===== src/rtl/gpu_sched_pkg.sv =====
// Shared scheduling types for the GPU core-array control blocks.
package gpu_sched_pkg;

    typedef enum logic [2:0] {
        ST_IDLE,
        ST_START,
        ST_WAIT,
        ST_RELEASE,
        ST_DONE
    } barrier_state_e;

endpackage


===== src/rtl/barrier_watchdog.sv =====
// Per-phase watchdog: counts enabled cycles since the last clear and flags the
// cycle in which the count reaches limit-1. A zero limit never expires.
module barrier_watchdog #(
    parameter int TIMEOUT_W = 16
) (
    input  logic                 clk,
    input  logic                 rst,
    input  logic                 clear,
    input  logic                 enable,
    input  logic [TIMEOUT_W-1:0] limit,
    output logic                 expired
);

    logic [TIMEOUT_W-1:0] count;

    // Saturating counter so a very long wait with the watchdog off cannot wrap.
    always_ff @(posedge clk or posedge rst) begin
        if (rst) begin
            count <= '0;
        end else if (clear) begin
            count <= '0;
        end else if (enable && (count != '1)) begin
            count <= count + TIMEOUT_W'(1);
        end
    end

    assign expired = enable && (limit != '0) && (count == (limit - TIMEOUT_W'(1)));

endmodule


===== src/rtl/barrier_sequencer.sv =====
// Multi-phase kernel/barrier controller: launches cores, collects per-core
// completion, releases the barrier each phase and reports done/timeout.
module barrier_sequencer
    import gpu_sched_pkg::*;
#(
    parameter int NUM_CORES = 1,
    parameter int PHASE_W   = 8,
    parameter int TIMEOUT_W = 16
) (
    input  logic                 clk,
    input  logic                 rst,
    input  logic                 launch_valid,
    output logic                 launch_ready,
    input  logic [PHASE_W-1:0]   launch_phases,
    input  logic [NUM_CORES-1:0] launch_mask,
    input  logic [TIMEOUT_W-1:0] timeout_limit,
    input  logic                 abort,
    output logic [NUM_CORES-1:0] core_start,
    input  logic [NUM_CORES-1:0] core_done,
    output logic                 barrier_release,
    output logic [PHASE_W-1:0]   phase_idx,
    output logic [NUM_CORES-1:0] arrived_mask,
    output logic                 busy,
    output logic                 done_pulse,
    output logic                 timeout_err
);

    barrier_state_e state;

    logic [PHASE_W-1:0]   phases_q;
    logic [NUM_CORES-1:0] mask_q;
    logic [TIMEOUT_W-1:0] limit_q;
    logic [NUM_CORES-1:0] arrived_next;
    logic                 all_arrived;
    logic                 last_phase;
    logic                 wd_expired;

    assign arrived_next = arrived_mask | (core_done & mask_q);
    assign all_arrived  = (arrived_next == mask_q);
    assign last_phase   = (phase_idx == (phases_q - PHASE_W'(1)));

    barrier_watchdog #(
        .TIMEOUT_W (TIMEOUT_W)
    ) u_watchdog (
        .clk     (clk),
        .rst     (rst),
        .clear   (state == ST_START),
        .enable  (state == ST_WAIT),
        .limit   (limit_q),
        .expired (wd_expired)
    );

    // Every output is a register loaded alongside the transition into the state
    // that owns it, so pulses line up exactly with the state they belong to.
    always_ff @(posedge clk or posedge rst) begin
        if (rst) begin
            state           <= ST_IDLE;
            launch_ready    <= 1'b1;
            busy            <= 1'b0;
            core_start      <= '0;
            barrier_release <= 1'b0;
            done_pulse      <= 1'b0;
            timeout_err     <= 1'b0;
            phase_idx       <= '0;
            arrived_mask    <= '0;
            phases_q        <= '0;
            mask_q          <= '0;
            limit_q         <= '0;
        end else begin
            core_start      <= '0;
            barrier_release <= 1'b0;
            done_pulse      <= 1'b0;
            if (abort && (state != ST_IDLE)) begin
                state        <= ST_IDLE;
                launch_ready <= 1'b1;
                busy         <= 1'b0;
                phase_idx    <= '0;
                arrived_mask <= '0;
            end else begin
                case (state)
                    ST_IDLE: begin
                        if (launch_valid && launch_ready) begin
                            phases_q     <= launch_phases;
                            mask_q       <= launch_mask;
                            limit_q      <= timeout_limit;
                            phase_idx    <= '0;
                            arrived_mask <= '0;
                            timeout_err  <= 1'b0;
                            launch_ready <= 1'b0;
                            busy         <= 1'b1;
                            if ((launch_phases == '0) || (launch_mask == '0)) begin
                                state      <= ST_DONE;
                                done_pulse <= 1'b1;
                            end else begin
                                state      <= ST_START;
                                core_start <= launch_mask;
                            end
                        end
                    end
                    ST_START: begin
                        arrived_mask <= '0;
                        state        <= ST_WAIT;
                    end
                    // Arrival is checked before the watchdog so a last-cycle arrival wins.
                    ST_WAIT: begin
                        arrived_mask <= arrived_next;
                        if (all_arrived) begin
                            state           <= ST_RELEASE;
                            barrier_release <= 1'b1;
                        end else if (wd_expired) begin
                            timeout_err <= 1'b1;
                            state       <= ST_DONE;
                            done_pulse  <= 1'b1;
                        end
                    end
                    ST_RELEASE: begin
                        if (last_phase) begin
                            state      <= ST_DONE;
                            done_pulse <= 1'b1;
                        end else begin
                            phase_idx  <= phase_idx + PHASE_W'(1);
                            state      <= ST_START;
                            core_start <= mask_q;
                        end
                    end
                    ST_DONE: begin
                        state        <= ST_IDLE;
                        launch_ready <= 1'b1;
                        busy         <= 1'b0;
                    end
                    default: begin
                        state        <= ST_IDLE;
                        launch_ready <= 1'b1;
                        busy         <= 1'b0;
                    end
                endcase
            end
        end
    end

endmodule

===== config.mk =====
export PLATFORM = asap7
export DESIGN_NAME = barrier_sequencer
export DESIGN_NICKNAME = d
export VERILOG_FILES = /design/src/rtl/gpu_sched_pkg.sv /design/src/rtl/barrier_watchdog.sv /design/src/rtl/barrier_sequencer.sv
export SDC_FILE = /design/constraint.sdc
export NUM_CORES = 1
export LEC_CHECK = 0
export ABC_AREA = 0
export ABC_CLOCK_PERIOD_IN_PS = 325
export BUFFER_PORTS_ARGS = -buffer_cell BUFx2_ASAP7_75t_R
export CAP_MARGIN = 10
export CORE_MARGIN = 1
export CORE_UTILIZATION = 40
export CORNER = BC
export CTS_CLUSTER_DIAMETER = 40
export CTS_CLUSTER_SIZE = 8
export DETAILED_ROUTE_END_ITERATION = 8
export PLACE_DENSITY_LB_ADDON = 0.12
export SETUP_SLACK_MARGIN = 20.0
export SLEW_MARGIN = 20
export SYNTH_ARGS = -nofsm -noshare
export SYNTH_HDL_FRONTEND = slang
export SYNTH_SLANG_ARGS = --single-unit

===== constraint.sdc =====
# times in ps, capacitances in fF
create_clock -name clk -period 325 [get_ports clk]
set_clock_uncertainty 20 [all_clocks]
set_input_delay 65 -clock clk [delete_from_list [all_inputs] [get_ports clk]]
set_output_delay 65 -clock clk [all_outputs]
set_load 1 [all_outputs]

### Word level (Yosys, flattened, before mapping)

Index checks and enable logic that the tools add are counted.

| cells by class | value |
|---|---|
| add/sub/neg operators | 4 |
| multipliers | 0 |
| div/mod/pow operators | 0 |
| order comparisons | 0 |
| equality and inequality tests | 14 |
| shift operators | 0 |
| multiplexer cells | 39 |
| bitwise gates (word level) | 4 |
| reductions and logical operators | 21 |

Operator list:

| operator | number |
|---|---|
| 16-bit 2-to-1 mux | 2 |
| 8-bit 2-to-1 mux | 3 |
| 1-bit 2-to-1 mux | 20 |
| 3-bit 2-to-1 mux | 6 |
| 16-bit by 1-bit adder with 16-bit output, second input constant | 1 |
| 16-bit equality test | 1 |
| 16-bit inequality test, second input constant | 1 |
| 8-bit one-hot mux with 2 select lines | 1 |
| 16-bit nonzero test | 1 |
| 16-bit by 1-bit subtractor with 16-bit output, second input constant | 1 |
| 3-bit one-hot mux with 4 select lines | 1 |
| 8-bit by 1-bit adder with 8-bit output, second input constant | 1 |
| 8-bit equality test | 1 |
| 8-bit zero test | 1 |
| 1-bit one-hot mux with 2 select lines | 4 |
| 8-bit by 1-bit subtractor with 8-bit output, second input constant | 1 |
| 3-bit by 2-bit equality test with 1-bit output, second input constant | 2 |
| 2-bit inequality test, second input constant | 3 |
| 3-bit inequality test, second input constant | 2 |
| 1-bit one-hot mux with 3 select lines | 2 |
| 2-bit AND reduction | 3 |
| 3-bit AND reduction | 2 |
| 3-bit nonzero test | 2 |
| 1-bit logical AND | 5 |
| 13 further kinds | 15 |

| word-level totals | value |
|---|---|
| register bits | 59 |
| bits in latches | 0 |
| memory bits (writable) | 0 |
| memory bits (read-only) | 0 |
| input bits | 30 |
| output and inout port bits | 15 |
| logic and storage cells | 95 |
| memories | 0 |

### Logic depth before layout (Yosys ltp)

Gate-level depths: netlist (run 1).

| depth | value |
|---|---|
| depth in word-level cells | 7 |
| gate-level depth with buffers | 9 |
| mapped depth without buffers | 7 |

### Hierarchy

A second synthesis (run 1) with hierarchy kept.

| unflattened totals | value |
|---|---|
| cells, all modules | 408 |
| area, all modules | 57.241 um^2 |

Modules (own cells, without submodules):

| module | instances | cells each | area each (um^2) |
|---|---|---|---|
| barrier_sequencer | 1 | 267 | 37.529 |
| barrier_watchdog | 1 | 141 | 19.712 |

### Worst setup path before layout (run 1)

No wires, ideal clock.

| path | value |
|---|---|
| path type | register -> register |
| from | register limit_q[0] |
| to | register done_pulse |
| library setup time | 14.8 ps |
| data arrival time | 236.5 ps |
| required time | 290.2 ps |
| setup slack | 53.8 ps |
| cell stages (with the launch flop) | 9 |
| buffers on the path | 1 |
| cells stage by stage | DFFASRHQNx1 -> AND3x1 -> BUFx6f -> AND4x2 -> XNOR2x2 -> OR4x1 -> OR5x1 -> NAND2x1 -> AND3x2 |

| on the way | value |
|---|---|
| cells in the longest elaborated chain, start to end | 7 |
| elaborated cells on any way between the ends | 9 |

Ends and longest elaborated chain:

| element | line | RTL |
|---|---|---|
| from (decl) | barrier_sequencer.sv:32 | `logic [TIMEOUT_W-1:0] limit_q;` |
| from (signal assigned) | barrier_sequencer.sv:85 | `limit_q <= timeout_limit;` |
| 16-bit by 1-bit subtractor with 16-bit output / 16-bit nonzero test (equally long branches) | barrier_watchdog.sv:27 | `assign expired = enable && (limit != '0) && (count == (limit - TIMEOUT_W'(1)));` |
| 16-bit equality test / 1-bit logical AND (equally long branches) | barrier_watchdog.sv:27 |  |
| 1-bit logical AND (*) | barrier_watchdog.sv:27 |  |
| 1-bit 2-to-1 mux (*) | barrier_sequencer.sv:110 | `end else if (wd_expired) begin` |
| 1-bit 2-to-1 mux (*) | barrier_sequencer.sv:107 | `if (all_arrived) begin` |
| 1-bit one-hot mux with 3 select lines (*) | barrier_sequencer.sv:80 | `case (state)` |
| 1-bit 2-to-1 mux (*) | barrier_sequencer.sv:73 | `if (abort && (state != ST_IDLE)) begin` |
| to (signal assigned) | barrier_sequencer.sv:72 | `done_pulse <= 1'b0;` |
| to (signal assigned) | barrier_sequencer.sv:113 | `done_pulse <= 1'b1;` |
| to (signal assigned) | barrier_sequencer.sv:119 | `done_pulse <= 1'b1;` |
| to (decl) | barrier_sequencer.sv:24 | `output logic done_pulse,` |

Every way passes the cells marked *; elsewhere a longest branch is shown, timed or not.
A chain may end at the register's enable or synchronous reset.

### Final worst setup path (run 1)

| path | value |
|---|---|
| from | register limit_q[1] |
| to | register state[2] |

| on the way | value |
|---|---|
| cells in the longest elaborated chain, start to end | 5 |
| elaborated cells on any way between the ends | 7 |

Ends and longest elaborated chain:

| element | line | RTL |
|---|---|---|
| 16-bit by 1-bit subtractor with 16-bit output / 16-bit nonzero test (equally long branches) | barrier_watchdog.sv:27 |  |
| 16-bit equality test / 1-bit logical AND (equally long branches) | barrier_watchdog.sv:27 |  |
| 1-bit logical AND (*) | barrier_watchdog.sv:27 |  |
| 4-bit inequality test (no line) (*) | n/a |  |
| 2-bit AND reduction (no line) (*) | n/a |  |
| to (signal assigned) | barrier_sequencer.sv:57 | `state <= ST_IDLE;` |
| to (signal assigned) | barrier_sequencer.sv:74 | `state <= ST_IDLE;` |
| to (signal assigned) | barrier_sequencer.sv:92 | `state <= ST_DONE;` |
| to (decl) | barrier_sequencer.sv:28 | `barrier_state_e state;` |

Marked as above.

==> results.cfg, run 1 <==
[placed_design]
portBuffers = 44
place_ws_ps = 40.3
place_congestion = 0.530
dpl.hpwl_um = 813

[routing]
vias = 3776
wl_m3_um = 534
wl_m4_um = 59
m2_length_um = 434
firstDrtPassIters = 3
ant_nets = 0
wl_per_cell_um = 1.87
vias_per_cell = 6.59
wl_um = 1070
drc = 0
highest_layer = M5
drt_iter0_drc = 113

[die]
die_x_um = 13.7
die_h_um = 13.7
dieArea_um2 = 188
core_um2 = 135
start_util_pct = 40.6
rows = 43
ios = 45

[clock_network]
path_clk_slew_ps = 15
cts_buffers = 9
clockRootBuffer = BUFx4
clock-sinks = 59
cts_setup_buffers = 0
worstSkewPairLatency_ps = 46
cts-hold-fix-buffers = 0
clk_path_buf_depth = 2
cts_resized = 0
h-tree-depth = 3
cts_tree = done

[synthesis]
yosysSeqAreaShare_pct = 40.7
ys_warn_count = 1
synthTopCellsByArea = DFFASRHQNx1 41%, OA21x2 7.1%, NAND2x1 5.7%, XNOR2x2 5.3%, XOR2x2 4.7%
ys_ff_latch = 59
synth-main-ff-cell = DFFASRHQNx1
synthCells = 382
syn_avg_cell_area_um2 = 0.144
yosysTopAreaCell = DFFASRHQNx1
synth_cell_type_count = 43
async_flop_share_pct = 100
netlist.area_leader.share_pct = 40.7
syn_area_um2 = 55.0

[worst_setup_path]
r2r_start = limit_q[1]
critPathTopFamily = simple AND/OR/NAND/NOR gates
reg2regPathDepth = 7
worst_setup_path_start_kind = register
timing.reg2reg.setup_slack_ps = 38
crit_buf_inv = 0
critPathLaunch = limit_q[1]
worstPathMaxFanout = 8
r2r_end = state[2]
crit_slowest_cell = DFFASRHQNx1
path_class = register to register
cp_data_required_time_ps = 338
slowest_delay_ps = 57
path_cells = AND3x1 > AND4x2 > XNOR2x2 > OR4x1 > OR5x1 > NAND2x1 > AND3x2
cp.arrival_ps = 300
end_kind = register

[layout]
num-fill-cells = 762
nNetsFinal = 512
layout_common_cells = 59 x DFFASRHQNx1, 59 x TIEHIx1, 46 x BUFx2, 38 x OA21x2
layout-drive-gt1-share_pct = 36.6
synthToLayoutAreaGrowth_pct = 16.8
n_antenna_cell = 0

[min_path]
hold_start = launch_phases[6]
hold_depth = 3
hold_class = input pin to register
worst_hold_path.endpoint = phases_q[6]

[power_and_ir_drop]
p_int_w = 0.000849
leakagePower_nw = 33.2
pwr-share-clk_pct = 18.2
pwr-share-seq_pct = 34.0
power_w = 0.00135
p_per_area_nw_per_um2 = 21100
vdd_drop_max_uv = 4930
p_comb_share_pct = 47.8
switching_power_w = 0.000505
swShare_pct = 37.3

[sta]
setup_viol = 0
fmax_mhz = 3480
finalHoldViolCount = 0
min_period_over_period_pct = 88.4
drv_slew = 0
layout_min_cycle_time_ps = 287
worst_slack_ps = 37.7
slew_headroom_pct = 70.3
setup-tns-final_ps = 0
rsz0062_at_grt = false
tightest_slew_ps = 95.2

[global_route]
track_usage_pct = 7.31
grt_pass1_wl_um = 1760
grt_pass1_vias = 3540
overflow = 0
grt_max_degree = 60

[run_status]
status = completed

[run]
cap_viol_max_count = 0
## per-stage QoR
step | util, % | hold slack (ps) | cells | cell area, µm²
global placement | 46.0 | 22.2 | 557 | 62.2
floorplan | - | 20.1 | 440 | 57.5
finish | 47.4 | 10.4 | 573 | 64.2
detailed placement | 46.0 | 22.6 | 557 | 62.2
CTS | 47.4 | 8.80 | 573 | 64.2
global route | 47.4 | 7.48 | 573 | 64.2
## synthesized netlist by cell type, drive strengths merged, types with 13 or more instances
cell and n:
OR4 13, AND2 14, BUF 20, AND3 20, NAND2 36, XOR2 16
AO21 14, INV 36, XNOR2 19, OR3 19, OAI21 13, OA21 38
DFFASRHQN 59
## per-layer routing
layer | GRT usage (%) | up-vias
M1 | - | 1458
M2 | 16.0 | 2132
M3 | 14.4 | 151
M4 | 2.04 | 35
M5 | 3.43 | 0
M6 | 0 | 0
M7 | 0 | -
## tightest hold or removal path, cell delays in order
cell and delay [ps]:
BUFx2 12, NOR2x1 8, AOI21x1 5
## state kept, by name, indices dropped and copies added, names as in the netlist
register          flops
phases_q              8
mask_q                1
busy                  1
barrier_release       1
done_pulse            1
state                 3
timeout_err           1
limit_q              16
launch_ready          1
phase_idx             8
core_start            1
arrived_mask          1
u_watchdog.count     16
## logic make-up (layout without fill, tap and decap cells)
group | count (synthesis) | after routing | share of synthesized area, %
buffers and inverters | 56 | 103 | 6.10
adder cells (fa/ha/maj) | 1 | 1 | 0.239
other | 1 | 59 | 0.0796
flip-flops | 59 | 59 | 40.7
XOR/XNOR | 35 | 35 | 10.2
AO/OA/AOI/OAI | 89 | 89 | 17.6
AND/OR/NAND/NOR | 141 | 141 | 25.1
## worst max path at each step
| stage | end | slack, ps | cells after the start |
|---|---|---|---|
| final | state[2] | 38 | 7 |
| after detailed placement | state[2] | 40 | 7 |
| after CTS | state[2] | 38 | 7 |
| after global placement | done_pulse | 43 | 7 |
| after global routing | done_pulse | 31 | 7 |
| after floorplan | done_pulse | 54 | 8 |
## power groups by stage
stage | sequential (W) | clock, W | combinational, W
detailed placement | 0.000468 | 0 | 0.000648
global route | 0.000470 | 0.000261 | 0.000677
global placement | 0.000466 | 0 | 0.000643
finish | 0.000461 | 0.000246 | 0.000647
floorplan | 0.000434 | 0 | 0.000614
CTS | 0.000462 | 0.000251 | 0.000650
## area by class of cell
class / count / area, µm² / share of cell area (%)
clock buffer: 16 / 2.00 / 3.11
inverter: 36 / 1.57 / 2.45
multi-input combinational: 266 / 29.2 / 45.5
sequential: 59 / 22.4 / 34.8
tap: 86 / 2.51 / 3.90
tie: 59 / 2.58 / 4.02
timing repair buffer: 51 / 3.99 / 6.22
(Power assumes the default switching activity.)
==> run 2: changes to the inputs <==
--- a/config.mk
+++ b/config.mk
@@ -9,6 +9,8 @@
 export ABC_CLOCK_PERIOD_IN_PS = 325
 export BUFFER_PORTS_ARGS = -buffer_cell BUFx2_ASAP7_75t_R
 export CAP_MARGIN = 10
+export CELL_PAD_IN_SITES_DETAIL_PLACEMENT = 0
+export CELL_PAD_IN_SITES_GLOBAL_PLACEMENT = 1
 export CORE_MARGIN = 1
 export CORE_UTILIZATION = 40
 export CORNER = BC
==> results.cfg, run 2 (synthesis gave the netlist of run 1 again) <==
[layout]
n_antenna_cell = 0
nNetsFinal = 514
utilization_pct = 46.9
multi_input_area_um2 = 29.2
layout-drive-gt1-share_pct = 36.4
num-fill-cells = 768
reg.largest.list = limit_q: 16 flops, u_watchdog.count: 16 flops
synthToLayoutAreaGrowth_pct = 15.6
layout_common_cells = 59 x DFFASRHQNx1, 59 x TIEHIx1, 47 x BUFx2, 38 x OA21x2
regArea_um2 = 22.4
final_cell_area_um2 = 63.5

[worst_setup_path]
timing.reg2reg.setup_slack_ps = 37
critPathLaunch = limit_q[0]
critPathTopFamily = simple AND/OR/NAND/NOR gates
r2r_end = done_pulse
reg2regPathDepth = 7
path_cells = AND3x1 > AND4x2 > XNOR2x2 > OR4x1 > OR5x1 > NAND2x1 > AND3x2
slowest_delay_ps = 56
crit_end = done_pulse
worstPathMaxFanout = 8
crit_buf_inv = 0
worst_setup_path_start_kind = register
end_kind = register
cp_data_required_time_ps = 337
r2r_start = limit_q[0]
crit_slowest_cell = DFFASRHQNx1
cp_num_cells = 7
path_class = register to register
cp.arrival_ps = 300

[die]
die_x_um = 13.7
start_util_pct = 40.6
die_h_um = 13.7
core_um2 = 135
dieArea_um2 = 188
rows = 43
ios = 45

[sta]
fmax_mhz = 3470
drv_slew = 0
layout_min_cycle_time_ps = 288
finalHoldViolCount = 0
rsz0062_at_grt = false
tightest_slew_ps = 94.8
slew_headroom_pct = 70.4
setup_viol = 0
setup-tns-final_ps = 0
min_period_over_period_pct = 88.6

[clock_network]
clock-sinks = 59
cts_buffers = 9
path_clk_slew_ps = 14
clk_path_buf_depth = 2
cts_resized = 0
h-tree-depth = 3
cts-hold-fix-buffers = 0
worstSkewPairLatency_ps = 46
clockRootBuffer = BUFx4
cts_tree = done
cts_setup_buffers = 0

[global_route]
grt_pass1_vias = 3539
overflow = 0
grt_max_degree = 29
grt_pass1_wl_um = 1790
track_usage_pct = 7.47

[routing]
vias = 3765
ant_nets = 0
wl_per_cell_um = 1.91
wl_um = 1090
vias_per_cell = 6.58
firstDrtPassIters = 3
drt_iter0_drc = 61
drc = 0

[placed_design]
dpl.hpwl_um = 848
place_congestion = 0.526
placed_area_um2 = 62.2
portBuffers = 44

[min_path]
hold_class = input pin to register

[power_and_ir_drop]
leakagePower_nw = 32.4
power_w = 0.00128
p_per_area_nw_per_um2 = 20200
swShare_pct = 38.6
p_int_w = 0.000789
switching_power_w = 0.000495
p_comb_share_pct = 50.0
vdd_drop_max_uv = 4890
pwr-share-clk_pct = 14.2
pwr-share-seq_pct = 35.8

[run_status]
status = completed

[run]
cap_viol_max_count = 0
run 2: cell types whose count changed in the layout (fill, tap and decap cells not counted), sizes merged:
| cell | previous run | this run |
|---|---|---|
| BUF | 67 | 66 |
run 2: through the flow:
stage	std cells	hold WS [ps]	setup WS, ps
detailed placement	559	23.1	40.2
CTS	572	9.77	37.2
floorplan	440	20.1	53.8
global placement	559	22.3	43.0
global route	572	8.99	30.8
finish	572	11.7	37.1
run 2: tightest hold or removal path, stage by stage:
cell,delay (ps)
BUFx2,12
NOR2x1,8
AOI21x1,6
run 2: final cells by class:
type / instances / area share (%)
Multi-Input combinational cell: 266 / 46.0
Inverter: 36 / 2.48
Clock buffer: 13 / 2.07
Tap cell: 86 / 3.95
Tie cell: 59 / 4.06
Timing Repair Buffer: 53 / 6.29
Sequential cell: 59 / 35.2
run 2: how the worst min path moves through the flow:
| stage | cells past startpoint | from | to | slack (ps) |
|---|---|---|---|---|
| final | 3 | launch_phases[6] | phases_q[6] | 12 |
| after global placement | 1 | arrived_mask | arrived_mask | 22 |
| after detailed placement | 1 | arrived_mask | arrived_mask | 23 |
| after CTS | 3 | launch_phases[6] | phases_q[6] | 10 |
| after global routing | 2 | timeout_limit[11] | limit_q[11] | 9 |
| after floorplan | 1 | arrived_mask | arrived_mask | 20 |
run 2: power by group through the flow:
stage / clock, W / sequential, W / combinational (W)
6_report: 0.000182 / 0.000460 / 0.000641
5_1_grt: 0.000195 / 0.000468 / 0.000672
4_1_cts: 0.000186 / 0.000461 / 0.000645
3_5_place_dp: 0 / 0.000466 / 0.000643
3_3_place_gp: 0 / 0.000466 / 0.000641
2_1_floorplan: 0 / 0.000434 / 0.000614
run 2: layer usage:
layer | global-route usage [%] | routed length [µm] | vias to the layer above
M1 | - | - | 1458
M2 | 16.7 | 456 | 2128
M3 | 14.6 | 539 | 145
M4 | 2.02 | 57 | 34
M5 | 3.32 | 38 | 0
M6 | 0 | 0 | 0
M7 | 0 | 0 | -
